`config.mk`:
```
export PLATFORM = ihp-sg13g2
export DESIGN_NAME = qspi_matmul_host
export DESIGN_NICKNAME = d
export VERILOG_FILES = /design/src/rtl/qspi_matmul_host.sv
export SDC_FILE = /design/constraint.sdc
export NUM_CORES = 1
export LEC_CHECK = 0
export BUFFER_PORTS_ARGS = -buffer_cell sg13g2_buf_2
export CORE_MARGIN = 25
export CORE_UTILIZATION = 48
export DETAILED_ROUTE_END_ITERATION = 12
export PLACE_DENSITY = 0.69
export SKIP_CTS_REPAIR_TIMING = 1
export SYNTH_ARGS = -nofsm -noshare
export SYNTH_HDL_FRONTEND = slang
export SYNTH_SLANG_ARGS = --single-unit
```
`constraint.sdc`:
```
create_clock -name clk -period 2.1 [get_ports clk]
set_input_delay 0.105 -clock clk [delete_from_list [all_inputs] [get_ports clk]]
set_output_delay 0.105 -clock clk [all_outputs]
set_load 0.01 [all_outputs]
```
`src/rtl/qspi_matmul_host.sv`:
```
// QSPI host for the 2x2 byte matrix-multiply target: writes A,B (16 nibbles), reads C (8 nibbles).
// Optional self-check of the returned bytes: define QSPI_HOST_CHECK_EN to add the mismatch port.
module qspi_matmul_host #(
  parameter int CLK_DIV      = 4,
  parameter int CS_SETUP_CYC = 4,
  parameter int CS_GAP_CYC   = 4
) (
  input  logic        clk,
  input  logic        rst_n,
  input  logic        start,
  input  logic [31:0] a_in,
  input  logic [31:0] b_in,
  output logic        busy,
  output logic        done,
  output logic [31:0] result,
  output logic        qspi_clk_o,
  output logic        qspi_cs_n_o,
  output logic [3:0]  qspi_io_o,
  output logic [3:0]  qspi_io_oe,
  input  logic [3:0]  qspi_io_i
`ifdef QSPI_HOST_CHECK_EN
  ,
  output logic        mismatch
`endif
);
  localparam logic [2:0] S_IDLE  = 3'd0;
  localparam logic [2:0] S_SETUP = 3'd1;
  localparam logic [2:0] S_TX    = 3'd2;
  localparam logic [2:0] S_RX    = 3'd3;
  localparam logic [2:0] S_TAIL  = 3'd4;
  localparam logic [2:0] S_GAP   = 3'd5;

  localparam logic [15:0] DIV_M1   = 16'(CLK_DIV - 1);
  localparam logic [15:0] SETUP_M1 = 16'(CS_SETUP_CYC - 1);
  localparam logic [15:0] GAP_M1   = 16'(CS_GAP_CYC - 1);

  logic [2:0]  state;
  logic [15:0] cnt;
  logic [4:0]  edge_cnt;
  logic [63:0] ops;
  logic [31:0] rx_sh;
  logic [31:0] rx_res;
  logic [3:0]  nxt_nib;
  logic        tick;

  assign tick    = (cnt == DIV_M1);
  // After rising edge k the next nibble is index k: byte k/2, high nibble on even k.
  assign nxt_nib = ops[{edge_cnt[3:1], ~edge_cnt[0], 2'b00} +: 4];
  assign rx_res  = {rx_sh[7:0], rx_sh[15:8], rx_sh[23:16], rx_sh[31:24]};

  always_ff @(posedge clk or negedge rst_n) begin
    if (!rst_n) begin
      state       <= S_IDLE;
      cnt         <= '0;
      edge_cnt    <= '0;
      ops         <= '0;
      rx_sh       <= '0;
      busy        <= 1'b0;
      done        <= 1'b0;
      result      <= '0;
      qspi_clk_o  <= 1'b0;
      qspi_cs_n_o <= 1'b1;
      qspi_io_o   <= '0;
      qspi_io_oe  <= '0;
    end else begin
      done <= 1'b0;
      case (state)
        S_IDLE: if (start) begin
          ops         <= {b_in, a_in};
          qspi_io_o   <= a_in[7:4];
          qspi_io_oe  <= 4'hF;
          qspi_cs_n_o <= 1'b0;
          busy        <= 1'b1;
          cnt         <= '0;
          edge_cnt    <= '0;
          state       <= S_SETUP;
        end
        S_SETUP: begin
          if (cnt == SETUP_M1) begin
            cnt   <= '0;
            state <= S_TX;
          end else cnt <= cnt + 16'd1;
        end
        S_TX, S_RX, S_TAIL: begin
          if (!tick) cnt <= cnt + 16'd1;
          else begin
            cnt <= '0;
            if (!qspi_clk_o) begin
              // TAIL's final low half-period ends the frame instead of rising again.
              if (state == S_TAIL) begin
                qspi_cs_n_o <= 1'b1;
                state       <= S_GAP;
              end else begin
                qspi_clk_o <= 1'b1;
                edge_cnt   <= edge_cnt + 5'd1;
                if (state == S_RX) rx_sh <= {rx_sh[27:0], qspi_io_i};
                if (edge_cnt == 5'd23) state <= S_TAIL;
              end
            end else begin
              qspi_clk_o <= 1'b0;
              if (state == S_TX) begin
                if (edge_cnt == 5'd16) begin
                  qspi_io_oe <= '0;
                  qspi_io_o  <= '0;
                  state      <= S_RX;
                end else qspi_io_o <= nxt_nib;
              end
            end
          end
        end
        S_GAP: begin
          if (cnt == GAP_M1) begin
            done   <= 1'b1;
            busy   <= 1'b0;
            result <= rx_res;
            state  <= S_IDLE;
          end else cnt <= cnt + 16'd1;
        end
        default: state <= S_IDLE;
      endcase
    end
  end

`ifdef QSPI_HOST_CHECK_EN
  function automatic logic [7:0] mac(input logic [7:0] x0, y0, x1, y1);
    return x0 * y0 + x1 * y1;
  endfunction

  logic [31:0] exp_c;
  // ops bytes: A0..A3 at [7:0]..[31:24], B0..B3 at [39:32]..[63:56].
  assign exp_c = {mac(ops[23:16], ops[47:40], ops[31:24], ops[63:56]),
                  mac(ops[23:16], ops[39:32], ops[31:24], ops[55:48]),
                  mac(ops[7:0],   ops[47:40], ops[15:8],  ops[63:56]),
                  mac(ops[7:0],   ops[39:32], ops[15:8],  ops[55:48])};

  always_ff @(posedge clk or negedge rst_n) begin
    if (!rst_n) mismatch <= 1'b0;
    else if (state == S_GAP && cnt == GAP_M1) mismatch <= (rx_res != exp_c);
  end
`endif
endmodule

```
# Word-level counts from Yosys, hierarchy flattened

Index checks and enable logic that the tools add are counted.
W data, S select, Z words.

Mux-type cells: 43
Bitwise operators: 3
Equal/unequal tests: 22
Shift operators: 1
Reductions and logical operators: 17
Add/subtract/negate cells: 2

Operator list:

| operator                | count |
|---|---|
| $shiftx A64 B7 Y4       | 1 |
| $mux W16                | 3 |
| $pmux W16 S3            | 1 |
| $mux W4                 | 10 |
| $mux W3                 | 9 |
| $ne A2 B2 Y1 const B    | 11 |
| $mux W5                 | 4 |
| $reduce_and A5 Y1       | 4 |
| $add A16 B1 Y16 const B | 1 |
| $eq A16 B2 Y1 const B   | 1 |
| $pmux W4 S2             | 2 |
| $pmux W3 S4             | 1 |
| $eq A5 B5 Y1 const B    | 2 |
| $mux W1                 | 10 |
| $pmux W5 S2             | 1 |
| $reduce_and A7 Y1       | 1 |
| $eq A3 B2 Y1 const B    | 2 |
| $eq A3 B3 Y1 const B    | 2 |
| $ne A3 B3 Y1 const B    | 2 |
| $reduce_and A2 Y1       | 3 |
| $reduce_and A3 Y1       | 2 |
| $reduce_and A6 Y1       | 1 |
| $add A5 B1 Y5 const B   | 1 |
| $ne A4 B4 Y1 const B    | 1 |
| 8 further kinds         | 12 |

Word-level logic and storage cells: 100
Output and inout port bits: 44
Flip-flop bits (word level): 164
Input port bits: 71

# Depth between registers and ports, before layout

Gate-level depths: netlist (run 1).

Word-level depth: 7
Mapped depth: 9
Depth with buffers taken out: 6

# Least setup slack after synthesis (run 1)

No wires, ideal clock.

Path kind: flip-flop to flip-flop
Start point: reg cnt[4]
End point: reg rx_sh[0]
Setup slack: 0.769 ns
Period minus slack after synthesis: 1.331 ns
Stages on the path, launching flop included: 8
Path buffers: 2
Data arrival time: 1.213 ns
Required time: 1.982 ns
Setup time: 0.118 ns
Cells stage by stage: dfrbpq_1 > nor4_2 > nand4_1 > buf_4 > nor3_2 > nand2_2 > buf_8 > mux2_1

Longest elaborated chain between the ends: 2

Ends and longest elaborated chain:

| item                        | RTL line | text |
|---|---|---|
| start: declaration          | 38       | `logic [15:0] cnt;` |
| start signal: assignment    | 82       | `end else cnt <= cnt + 16'd1;` |
| start signal: assignment    | 85       | `if (!tick) cnt <= cnt + 16'd1;` |
| start signal: assignment    | 117      | `end else cnt <= cnt + 16'd1;` |
| $eq A16 B2 Y1               | 46       | `assign tick = (cnt == DIV_M1);` |
| $reduce_and A5 Y1 (no line) | --       |  |
| end signal: assignment      | 96       | `if (state == S_RX) rx_sh <= {rx_sh[27:0], qspi_io_i};` |
| end: declaration            | 41       | `logic [31:0] rx_sh;` |

Every way passes these cells.
A chain may end at the register's enable or synchronous reset.

# Worst setup path after layout (run 1)

Start point: reg cnt[4]
End point: reg cnt[15]

Longest elaborated chain between the ends: 3
Elaborated cells on any way between the ends: 7
Those cells by class: 1 x add/sub; 2 x eq/ne; 3 x mux; 1 x reduce/logical

Ends and longest elaborated chain:

| item                                              | RTL line |
|---|---|
| $add A16 B1 Y16 or $eq A16 B2 Y1 (tied branches)  | -- |
| $mux W16, or another cell as far along            | 79, 85 |
| $pmux W16 S3 or $reduce_and A3 Y1 (tied branches) | -- |

Parallel ways exist; a longest one is shown, timed or not. The select of a mux whose other input is x is not followed.

==> results of run 1 <==
how the worst max path moves through the flow:
stage                       from           to  depth (start not counted)
after CTS                 cnt[4]    rx_sh[25]                          8
after detailed placement  cnt[4]    rx_sh[25]                          8
after global routing      cnt[4]  edge_cnt[4]                          8
after floorplan           cnt[4]     rx_sh[0]                          7
final                     cnt[4]      cnt[15]                          6
after global placement    cnt[4]    rx_sh[24]                          8
final cells by class:
| cell class | count | area, sq um | area share |
|---|---|---|---|
| Clock inverter | 1 | 5.44 | 0.000320 |
| Inverter | 14 | 76.2 | 0.00449 |
| Sequential cell | 161 | 7890 | 0.464 |
| Clock buffer | 49 | 1500 | 0.0885 |
| Multi-Input combinational cell | 333 | 4770 | 0.281 |
| Timing Repair Buffer | 260 | 2740 | 0.161 |
worst min-delay path, delay by kind of cell:
kind | cells | cell delay [ns]
buf+inv | 2 | 0.41
mux | 1 | 0.08
logic make-up (layout without fill, tap and decap cells):
family,after synthesis,after routing,synth area share
AO/OA/AOI/OAI,57,57,0.0444
flip-flops,161,161,0.601
XOR/XNOR,9,9,0.00995
multiplexers,145,145,0.223
buffers and inverters,57,324,0.0355
AND/OR/NAND/NOR,122,122,0.0860
sequential cells by signal (all words and copies together) (netlist names):
signal,flops
ops,64
rx_sh,32
qspi_io_o,4
edge_cnt,5
cnt,16
qspi_io_oe,1
qspi_clk_o,1
state,3
busy,1
done,1
qspi_cs_n_o,1
result,32
power groups by stage:
stage	logic (mW)	registers (mW)	clock network [mW]
6_report	0.649	4.53	3.23
5_1_grt	0.707	4.56	3.40
4_1_cts	0.567	4.54	3.27
3_5_place_dp	0.561	4.57	0
3_3_place_gp	0.551	4.56	0
2_1_floorplan	0.407	4.51	0
cell usage after synthesis:
library cell  number  area share
dfrbpq_1         161        0.60
mux2_1           130        0.18
buf_1             30       0.017
nor2_1            27       0.015
nand2_1           24       0.013
o21ai_1           24       0.017
mux4_1            15       0.044
a21oi_1           14      0.0097
inv_1             14      0.0058
nand3_1           14      0.0097
nor3_1            12      0.0083
a22oi_1            8      0.0066
buf_2              8      0.0055
a221oi_1           6      0.0066
and2_1             6      0.0041
nand2b_1           6      0.0041
nand4_1            6      0.0050
xnor2_1            6      0.0066
a21o_1             5      0.0048
nor2b_1            5      0.0035
nor4_1             5      0.0041
buf_8              3      0.0054
nand3b_1           3      0.0029
nor3_2             3      0.0037
nor4_2             3      0.0050
xor2_1             3      0.0033
and3_1             2      0.0019
buf_4              2      0.0022
or2_1              2      0.0014
or4_1              2      0.0022
nand2_2            1     0.00083
or3_1              1     0.00097
per-layer routing:
metal	GRT usage	vias up	wire length, microns
Metal3	0.111	82	10500
Metal1	-	2659	-
Metal4	0	2	375
Metal5	0	-	2
Metal2	0.175	2317	14000
through the flow:
step | instances | setup WS [ns] | total power [mW]
6_report | 818 | 0.498 | 8.42
5_1_grt | 818 | 0.391 | 8.66
4_1_cts | 748 | 0.534 | 8.37
3_5_place_dp | 698 | 0.537 | 5.13
3_3_place_gp | 698 | 0.547 | 5.11
2_1_floorplan | 551 | 0.769 | 4.92
==> impl_metrics.tcl, run 1 <==
set metrics [dict create \
    clock_power_share 0.384 \
    endpoint_kind "register" \
    clock_tree.buffer_depth 3 \
    critical-path-top-delay-family "simple AND/OR/NAND/NOR gates" \
    grt_use_total 0.0696 \
    worst_setup_path_start_kind "register" \
    area_growth_pct 29.4 \
    grt_max_degree 17 \
    pwr-share-comb 0.077 \
    p_sw_mw 1.39 \
    drt_wl_total_mm 24.9 \
    setup_viol 0 \
    worst-r2r-cell-count 6 \
    cap_violations 0 \
    htreeDepth 5 \
    hold_viol 0 \
    crit_path_max_fanout 7 \
    internal_power_mw 7.02 \
    r2r-end "cnt[15]" \
    power.density_nw_per_um2 496 \
    cp_cell_sequence "nand4_1 -> nor3_2 -> nand4_1 -> nor4_1 -> xnor2_1 -> nor2_1" \
    max_slew_margin 0.848 \
    tns_ns 0 \
    ys_seq_area_frac 0.601 \
    fin_nets 890 \
    fmax_ghz 0.624 \
    min_from "b_in[14]" \
    die-area_sq_um 46400 \
    n_antenna_cell 0 \
    seq_power_share 0.539 \
    drc 0 \
    final_area_sq_um 17000 \
    layout_common_cells "dfrbpq_1, mux2_1, buf_2" \
    clkLatencyLatePin_ns 0.37 \
    core_area_sq_um 26800 \
    numClockSinks 161 \
    worst_path_most_repeated_cell "nand4_1" \
    drv_fanout 1 \
    clk_transition_reported_paths_ns 0.03 \
    synth_seq_cells 161 \
    period_share 0.763 \
    fp.dieW_microns 215 \
    first_global_vias 5250 \
    fin_util 0.635 \
    grt_pass1_wl_mm 36.7 \
    syn_nets 622 \
    io_pins 115 \
    fin_skew_ns 0.00402 \
    cts_tree "built" \
    globalRoute.totalOverflow 0 \
    n_fill_cell 1166 \
    cp.arrival_ns 1.85 \
    violations "max-fanout violations" \
    syn_area_sq_um 13100 \
    worstMarginPinSlew_ns 0.381 \
    r2r_slack_ns 0.50 \
    timing.hold.ws_ns 0.290 \
    firstDrtPassIters 4 \
    die_h_microns 215 \
    outcome "finished with violations" \
    period_needed_ns 1.60 \
    finalMaxSlewViolations 0 \
    timing.rr.start "cnt[4]" \
    start_util 0.490 \
    switching_share 0.166 \
    row_count 43 \
    tap_cells 0 \
    required_ns 2.35 \
    final_common_cell "dfrbpq_1" \
    dp_hpwl_mm 18.6 \
    whs_path_depth 3 \
    place.gp.congestion 0.555 \
    hold_class "in2reg" \
    wl_per_cell_microns 30.4 \
    portBuffers 114 \
    first_iter_violations 261 \
    ir_worst_vdd_v 0.00610 \
    yosysWarnings 1 \
    crit_type "reg2reg" \
    vias 5060 \
    power_leakage_nw 771 \
    hold_end "ops[46]" \
    cts-root-buf "buf_8" \
    antenna_found_initial 0 \
    cp_num_buf_inv 0 \
    syn_inst 551 \
    ant_nets 0 \
    drive_above_1_share 0.214 \
    cp_slowest_cell "nor3_2" \
    yosysUniqueCellTypes 32 \
    cpPeakStageDelay_ns 0.30 \
    syn_area_per_cell_sq_um 23.8 \
    cts_buffers 49 \
    placed_cell_area_sq_um 14300 \
    rsz0062_at_grt "no" \
    viasPerCell 6.19 \
]
(Power assumes the default switching activity.)
==> inputs of run 2 (changes only) <==
==> constraint.sdc (replaced) <==
create_clock -name clk -period 1.5 [get_ports clk]
set_input_delay 0.075 -clock clk [delete_from_list [all_inputs] [get_ports clk]]
set_output_delay 0.075 -clock clk [all_outputs]
set_load 0.01 [all_outputs]
==> impl_metrics.tcl, run 2 (synthesized netlist as in run 1, its figures left out) <==
set metrics [dict create \
    outcome "finished with violations" \
    violations "max-fanout violations" \
    vias 5221 \
    numClockSinks 161 \
    grt_use_total 0.0700 \
    period_share 0.949 \
    io_pins 115 \
    viasPerCell 6.28 \
    top_register "ops" \
    start_util 0.490 \
    drv_fanout 1 \
    endpoint_kind "register" \
    timing.hold.ws_ns 0.259 \
    area_growth_pct 31.6 \
    cts_buffers 49 \
    largest_reg_flops 64 \
    firstDrtPassIters 4 \
    cap_violations 0 \
    first_global_vias 5266 \
    drc 0 \
    tap_cells 0 \
    portBuffers 114 \
    core_area_sq_um 26800 \
    required_ns 1.74 \
    final_common_cell "dfrbpq_1" \
    worstMarginPinSlew_ns 0.387 \
    row_count 43 \
    power.density_nw_per_um2 684 \
    crit_type "reg2reg" \
    die-area_sq_um 46400 \
    ant_nets 0 \
    grt_pass1_wl_mm 37.0 \
    reg_top3 "ops (64), result (32), rx_sh (32)" \
    place.gp.congestion 0.530 \
    cts_tree "built" \
    final_area_sq_um 17300 \
    n_fill_cell 1168 \
    clock_tree.buffer_depth 3 \
    tns_ns 0 \
    cp.arrival_ns 1.67 \
    cts-root-buf "buf_8" \
    die_h_microns 215 \
    fp.dieW_microns 215 \
    fmax_ghz 0.703 \
    first_iter_violations 218 \
    hold_viol 0 \
    htreeDepth 5 \
    layout_common_cells "dfrbpq_1, mux2_1, buf_2" \
    grt_max_degree 17 \
    min_from "a_in[31]" \
    globalRoute.totalOverflow 0 \
    ir_worst_vdd_v 0.0107 \
    dp_hpwl_mm 19.1 \
    power_leakage_nw 758 \
    wl_per_cell_microns 31.1 \
    fin_nets 903 \
    hold_class "in2reg" \
    worst_setup_path_start_kind "register" \
    antenna_found_initial 0 \
    timing.rr.start "cnt[4]" \
    drive_above_1_share 0.239 \
    max_slew_margin 0.846 \
    finalMaxSlewViolations 0 \
    period_needed_ns 1.42 \
    drt_wl_total_mm 25.8 \
    fin_skew_ns 0.0139 \
    clk_transition_reported_paths_ns 0.03 \
    n_antenna_cell 0 \
    setup_viol 0 \
    crit_start "cnt[4]" \
    clkLatencyLatePin_ns 0.37 \
    crit_path_max_fanout 4 \
    placed_cell_area_sq_um 14600 \
]
-- run 2: cell types whose count changed in the layout (fill, tap and decap cells not counted), sizes merged --
cell,previous run,this run
buf,239,252
-- run 2: layer usage --
| metal | wire length (microns) | up-vias | GRT usage |
|---|---|---|---|
| Metal5 | 0 | - | 0 |
| Metal4 | 789 | 0 | 0.000286 |
| Metal1 | - | 2692 | - |
| Metal2 | 14100 | 2408 | 0.174 |
| Metal3 | 10900 | 121 | 0.112 |
-- run 2: worst max-delay path: stages (launching register included) --
cell	delay, ns
dfrbpq_1	0.18
buf_1	0.12
nand4_1	0.18
nor3_2	0.17
nand4_1	0.24
nor4_1	0.23
xnor2_1	0.14
nor2_1	0.05
-- run 2: cell type report --
cell class                      count  area [sq um]  area share
Clock inverter                      1          5.44    0.000315
Inverter                           14          76.2     0.00441
Clock buffer                       49          1500      0.0871
Multi-Input combinational cell    333          4790       0.277
Timing Repair Buffer              273          3020       0.175
Sequential cell                   161          7890       0.457
-- run 2: worst paths after layout --
check,end,cells after the start,slack (ns)
worst min register to register,busy,2,0.30
max in group asynchronous,ops[54],4,0.60
min in group asynchronous,ops[23],2,0.34
worst max-delay path,cnt[15],7,0.08
worst min-delay path,ops[31],3,0.26
worst max register to register,cnt[15],7,0.08
-- run 2: power by group --
part | total (mW) | switching, mW | internal [mW]
Combinational | 0.946 | 0.420 | 0.526
Clock | 4.52 | 1.36 | 3.16
Sequential | 6.34 | 0.176 | 6.17
Total | 11.8 | 1.96 | 9.85
-- run 2: stage by stage --
stage	total power [mW]	setup WS, ns	std cells	utilization
CTS	11.7	-0.128	757	0.601
finish	11.8	0.0768	831	0.646
global route	12.2	-0.00356	831	0.646
floorplan	6.88	0.169	551	-
global placement	7.17	0.0745	706	0.544
detailed placement	7.20	-0.116	707	0.544
==> inputs of run 3 (changes only) <==
--- a/config.mk
+++ b/config.mk
@@ -6,10 +6,12 @@
 export NUM_CORES = 1
 export LEC_CHECK = 0
 export BUFFER_PORTS_ARGS = -buffer_cell sg13g2_buf_2
+export CELL_PAD_IN_SITES_DETAIL_PLACEMENT = 1
+export CELL_PAD_IN_SITES_GLOBAL_PLACEMENT = 2
 export CORE_MARGIN = 25
-export CORE_UTILIZATION = 48
+export CORE_UTILIZATION = 45
 export DETAILED_ROUTE_END_ITERATION = 12
-export PLACE_DENSITY = 0.69
+export PLACE_DENSITY = 0.86
 export SKIP_CTS_REPAIR_TIMING = 1
 export SYNTH_ARGS = -nofsm -noshare
 export SYNTH_HDL_FRONTEND = slang
==> constraint.sdc (replaced) <==
create_clock -name clk -period 1.71 [get_ports clk]
set_input_delay 0.0855 -clock clk [delete_from_list [all_inputs] [get_ports clk]]
set_output_delay 0.0855 -clock clk [all_outputs]
set_load 0.01 [all_outputs]
==> impl_metrics.tcl, run 3 (synthesized netlist as in run 1, its figures left out) <==
set metrics [dict create \
    cpPeakStageDelay_ns 0.26 \
    area_growth_pct 30.0 \
    final_cell_count_no_fill 816 \
    rsz0062_at_grt "no" \
    final_common_cell "dfrbpq_1" \
    row_count 44 \
    ir_worst_vdd_v 0.0150 \
    cap_violations 0 \
    cts_tree "built" \
    first_iter_violations 246 \
    seqCellArea_sq_um 7890 \
    clkLatencyLatePin_ns 0.36 \
    die_h_microns 221 \
    worstMarginPinSlew_ns 0.490 \
    worst_path_most_repeated_cell "buf_1" \
    period_needed_ns 1.56 \
    cts_buffers 49 \
    start_util 0.464 \
    first_global_vias 5442 \
    worst_setup_path_start_kind "register" \
    globalRoute.totalOverflow 0 \
    required_ns 1.95 \
    cts-root-buf "buf_8" \
    fmax_ghz 0.641 \
    hold_viol 0 \
    crit_path_max_fanout 8 \
    layout_common_cells "dfrbpq_1, mux2_1, buf_2" \
    power_leakage_nw 775 \
    htreeDepth 5 \
    io_pins 115 \
    setup_viol 0 \
    drt_wl_total_mm 29.0 \
    drive_above_1_share 0.224 \
    fin_util 0.604 \
    fin_skew_ns 0.00479 \
    period_share 0.912 \
    place_inst 696 \
    tap_cells 0 \
    p_total_mw 10.4 \
    power.density_nw_per_um2 609 \
    viasPerCell 6.43 \
    grt_max_degree 17 \
    endpoint_kind "register" \
    crit_type "reg2reg" \
    wl_per_cell_microns 35.5 \
    multiInputGateArea_sq_um 4770 \
    fp.dieW_microns 221 \
    cp.arrival_ns 1.80 \
    drc 0 \
    tns_ns 0 \
    max_slew_margin 0.805 \
    firstDrtPassIters 4 \
    cp_slowest_cell "buf_1" \
    portBuffers 114 \
    hold_class "in2reg" \
    reg_top3 "ops (64), result (32), rx_sh (32)" \
    die-area_sq_um 48700 \
    outcome "finished with violations" \
    timing.hold.ws_ns 0.278 \
    cp_cell_sequence "buf_1 -> nor2b_1 -> nand2_1 -> nor3_1 -> buf_2 -> buf_1 -> mux2_1" \
    drv_fanout 1 \
    clk_transition_reported_paths_ns 0.03 \
    grt_use_total 0.0727 \
    numClockSinks 161 \
    top_register "ops" \
    grt_pass1_wl_mm 40.1 \
    largest_reg_flops 64 \
    clock_tree.buffer_depth 3 \
    place.gp.congestion 0.544 \
    fin_nets 888 \
    dp_hpwl_mm 20.5 \
    n_antenna_cell 0 \
    vias 5246 \
    antenna_found_initial 0 \
    n_fill_cell 1591 \
    ant_nets 0 \
    finalMaxSlewViolations 0 \
    core_area_sq_um 28300 \
    violations "max-fanout violations" \
]
-- run 3: changes by cell type in the layout (fill, tap and decap cells not counted) --
cell and change:
nor2_2 -2, buf_8 -4, nor3_2 -1, nor2_1 +2, nor3_1 +1, buf_2 -7, buf_1 -2, buf_4 -2
-- run 3: path summary, 6_finish.rpt --
path / start / to / slack (ns) / depth (start not counted)
setup / recovery: state[2] / result[18] / 0.15 / 7
hold / removal: b_in[25] / ops[57] / 0.28 / 3
setup reg to reg: state[2] / result[18] / 0.15 / 7
hold reg to reg: edge_cnt[4] / edge_cnt[4] / 0.31 / 1
max in group asynchronous: rst_n / rx_sh[22] / 0.80 / 5
min in group asynchronous: rst_n / rx_sh[1] / 0.33 / 2
-- run 3: cell type report --
type / instances / area share
clock buffer: 49 / 0.0882
clock inverter: 1 / 0.000319
inverter: 14 / 0.00447
multi-input combinational: 333 / 0.280
sequential: 161 / 0.462
timing repair buffer: 258 / 0.165
-- run 3: worst max-delay path, delay by kind of cell, from the launching register on --
kind                   cells  cell delay, ns
buffers and inverters      3            0.57
and+or+nand+nor            3            0.41
DFF                        1            0.23
muxes                      1            0.22
-- run 3: per-layer routing --
layer	up-vias	routed length, microns	global-route usage
Metal4	0	422	0.00145
Metal5	-	0	0
Metal2	2525	16600	0.184
Metal3	61	11900	0.113
Metal1	2660	-	-
-- run 3: through the flow --
| stage | setup WS (ns) | cell area [sq um] |
|---|---|---|
| 2_1_floorplan | 0.379 | 13100 |
| 4_1_cts | 0.142 | 15900 |
| 6_report | 0.151 | 17100 |
| 3_5_place_dp | 0.167 | 14400 |
| 3_3_place_gp | 0.182 | 14400 |
| 5_1_grt | 0.0119 | 17100 |
-- run 3: power by group --
part	internal (mW)	switching (mW)	total, mW
clock network	2.77	1.23	4.00
logic	0.443	0.374	0.816
registers	5.41	0.168	5.58
total	8.62	1.77	10.4
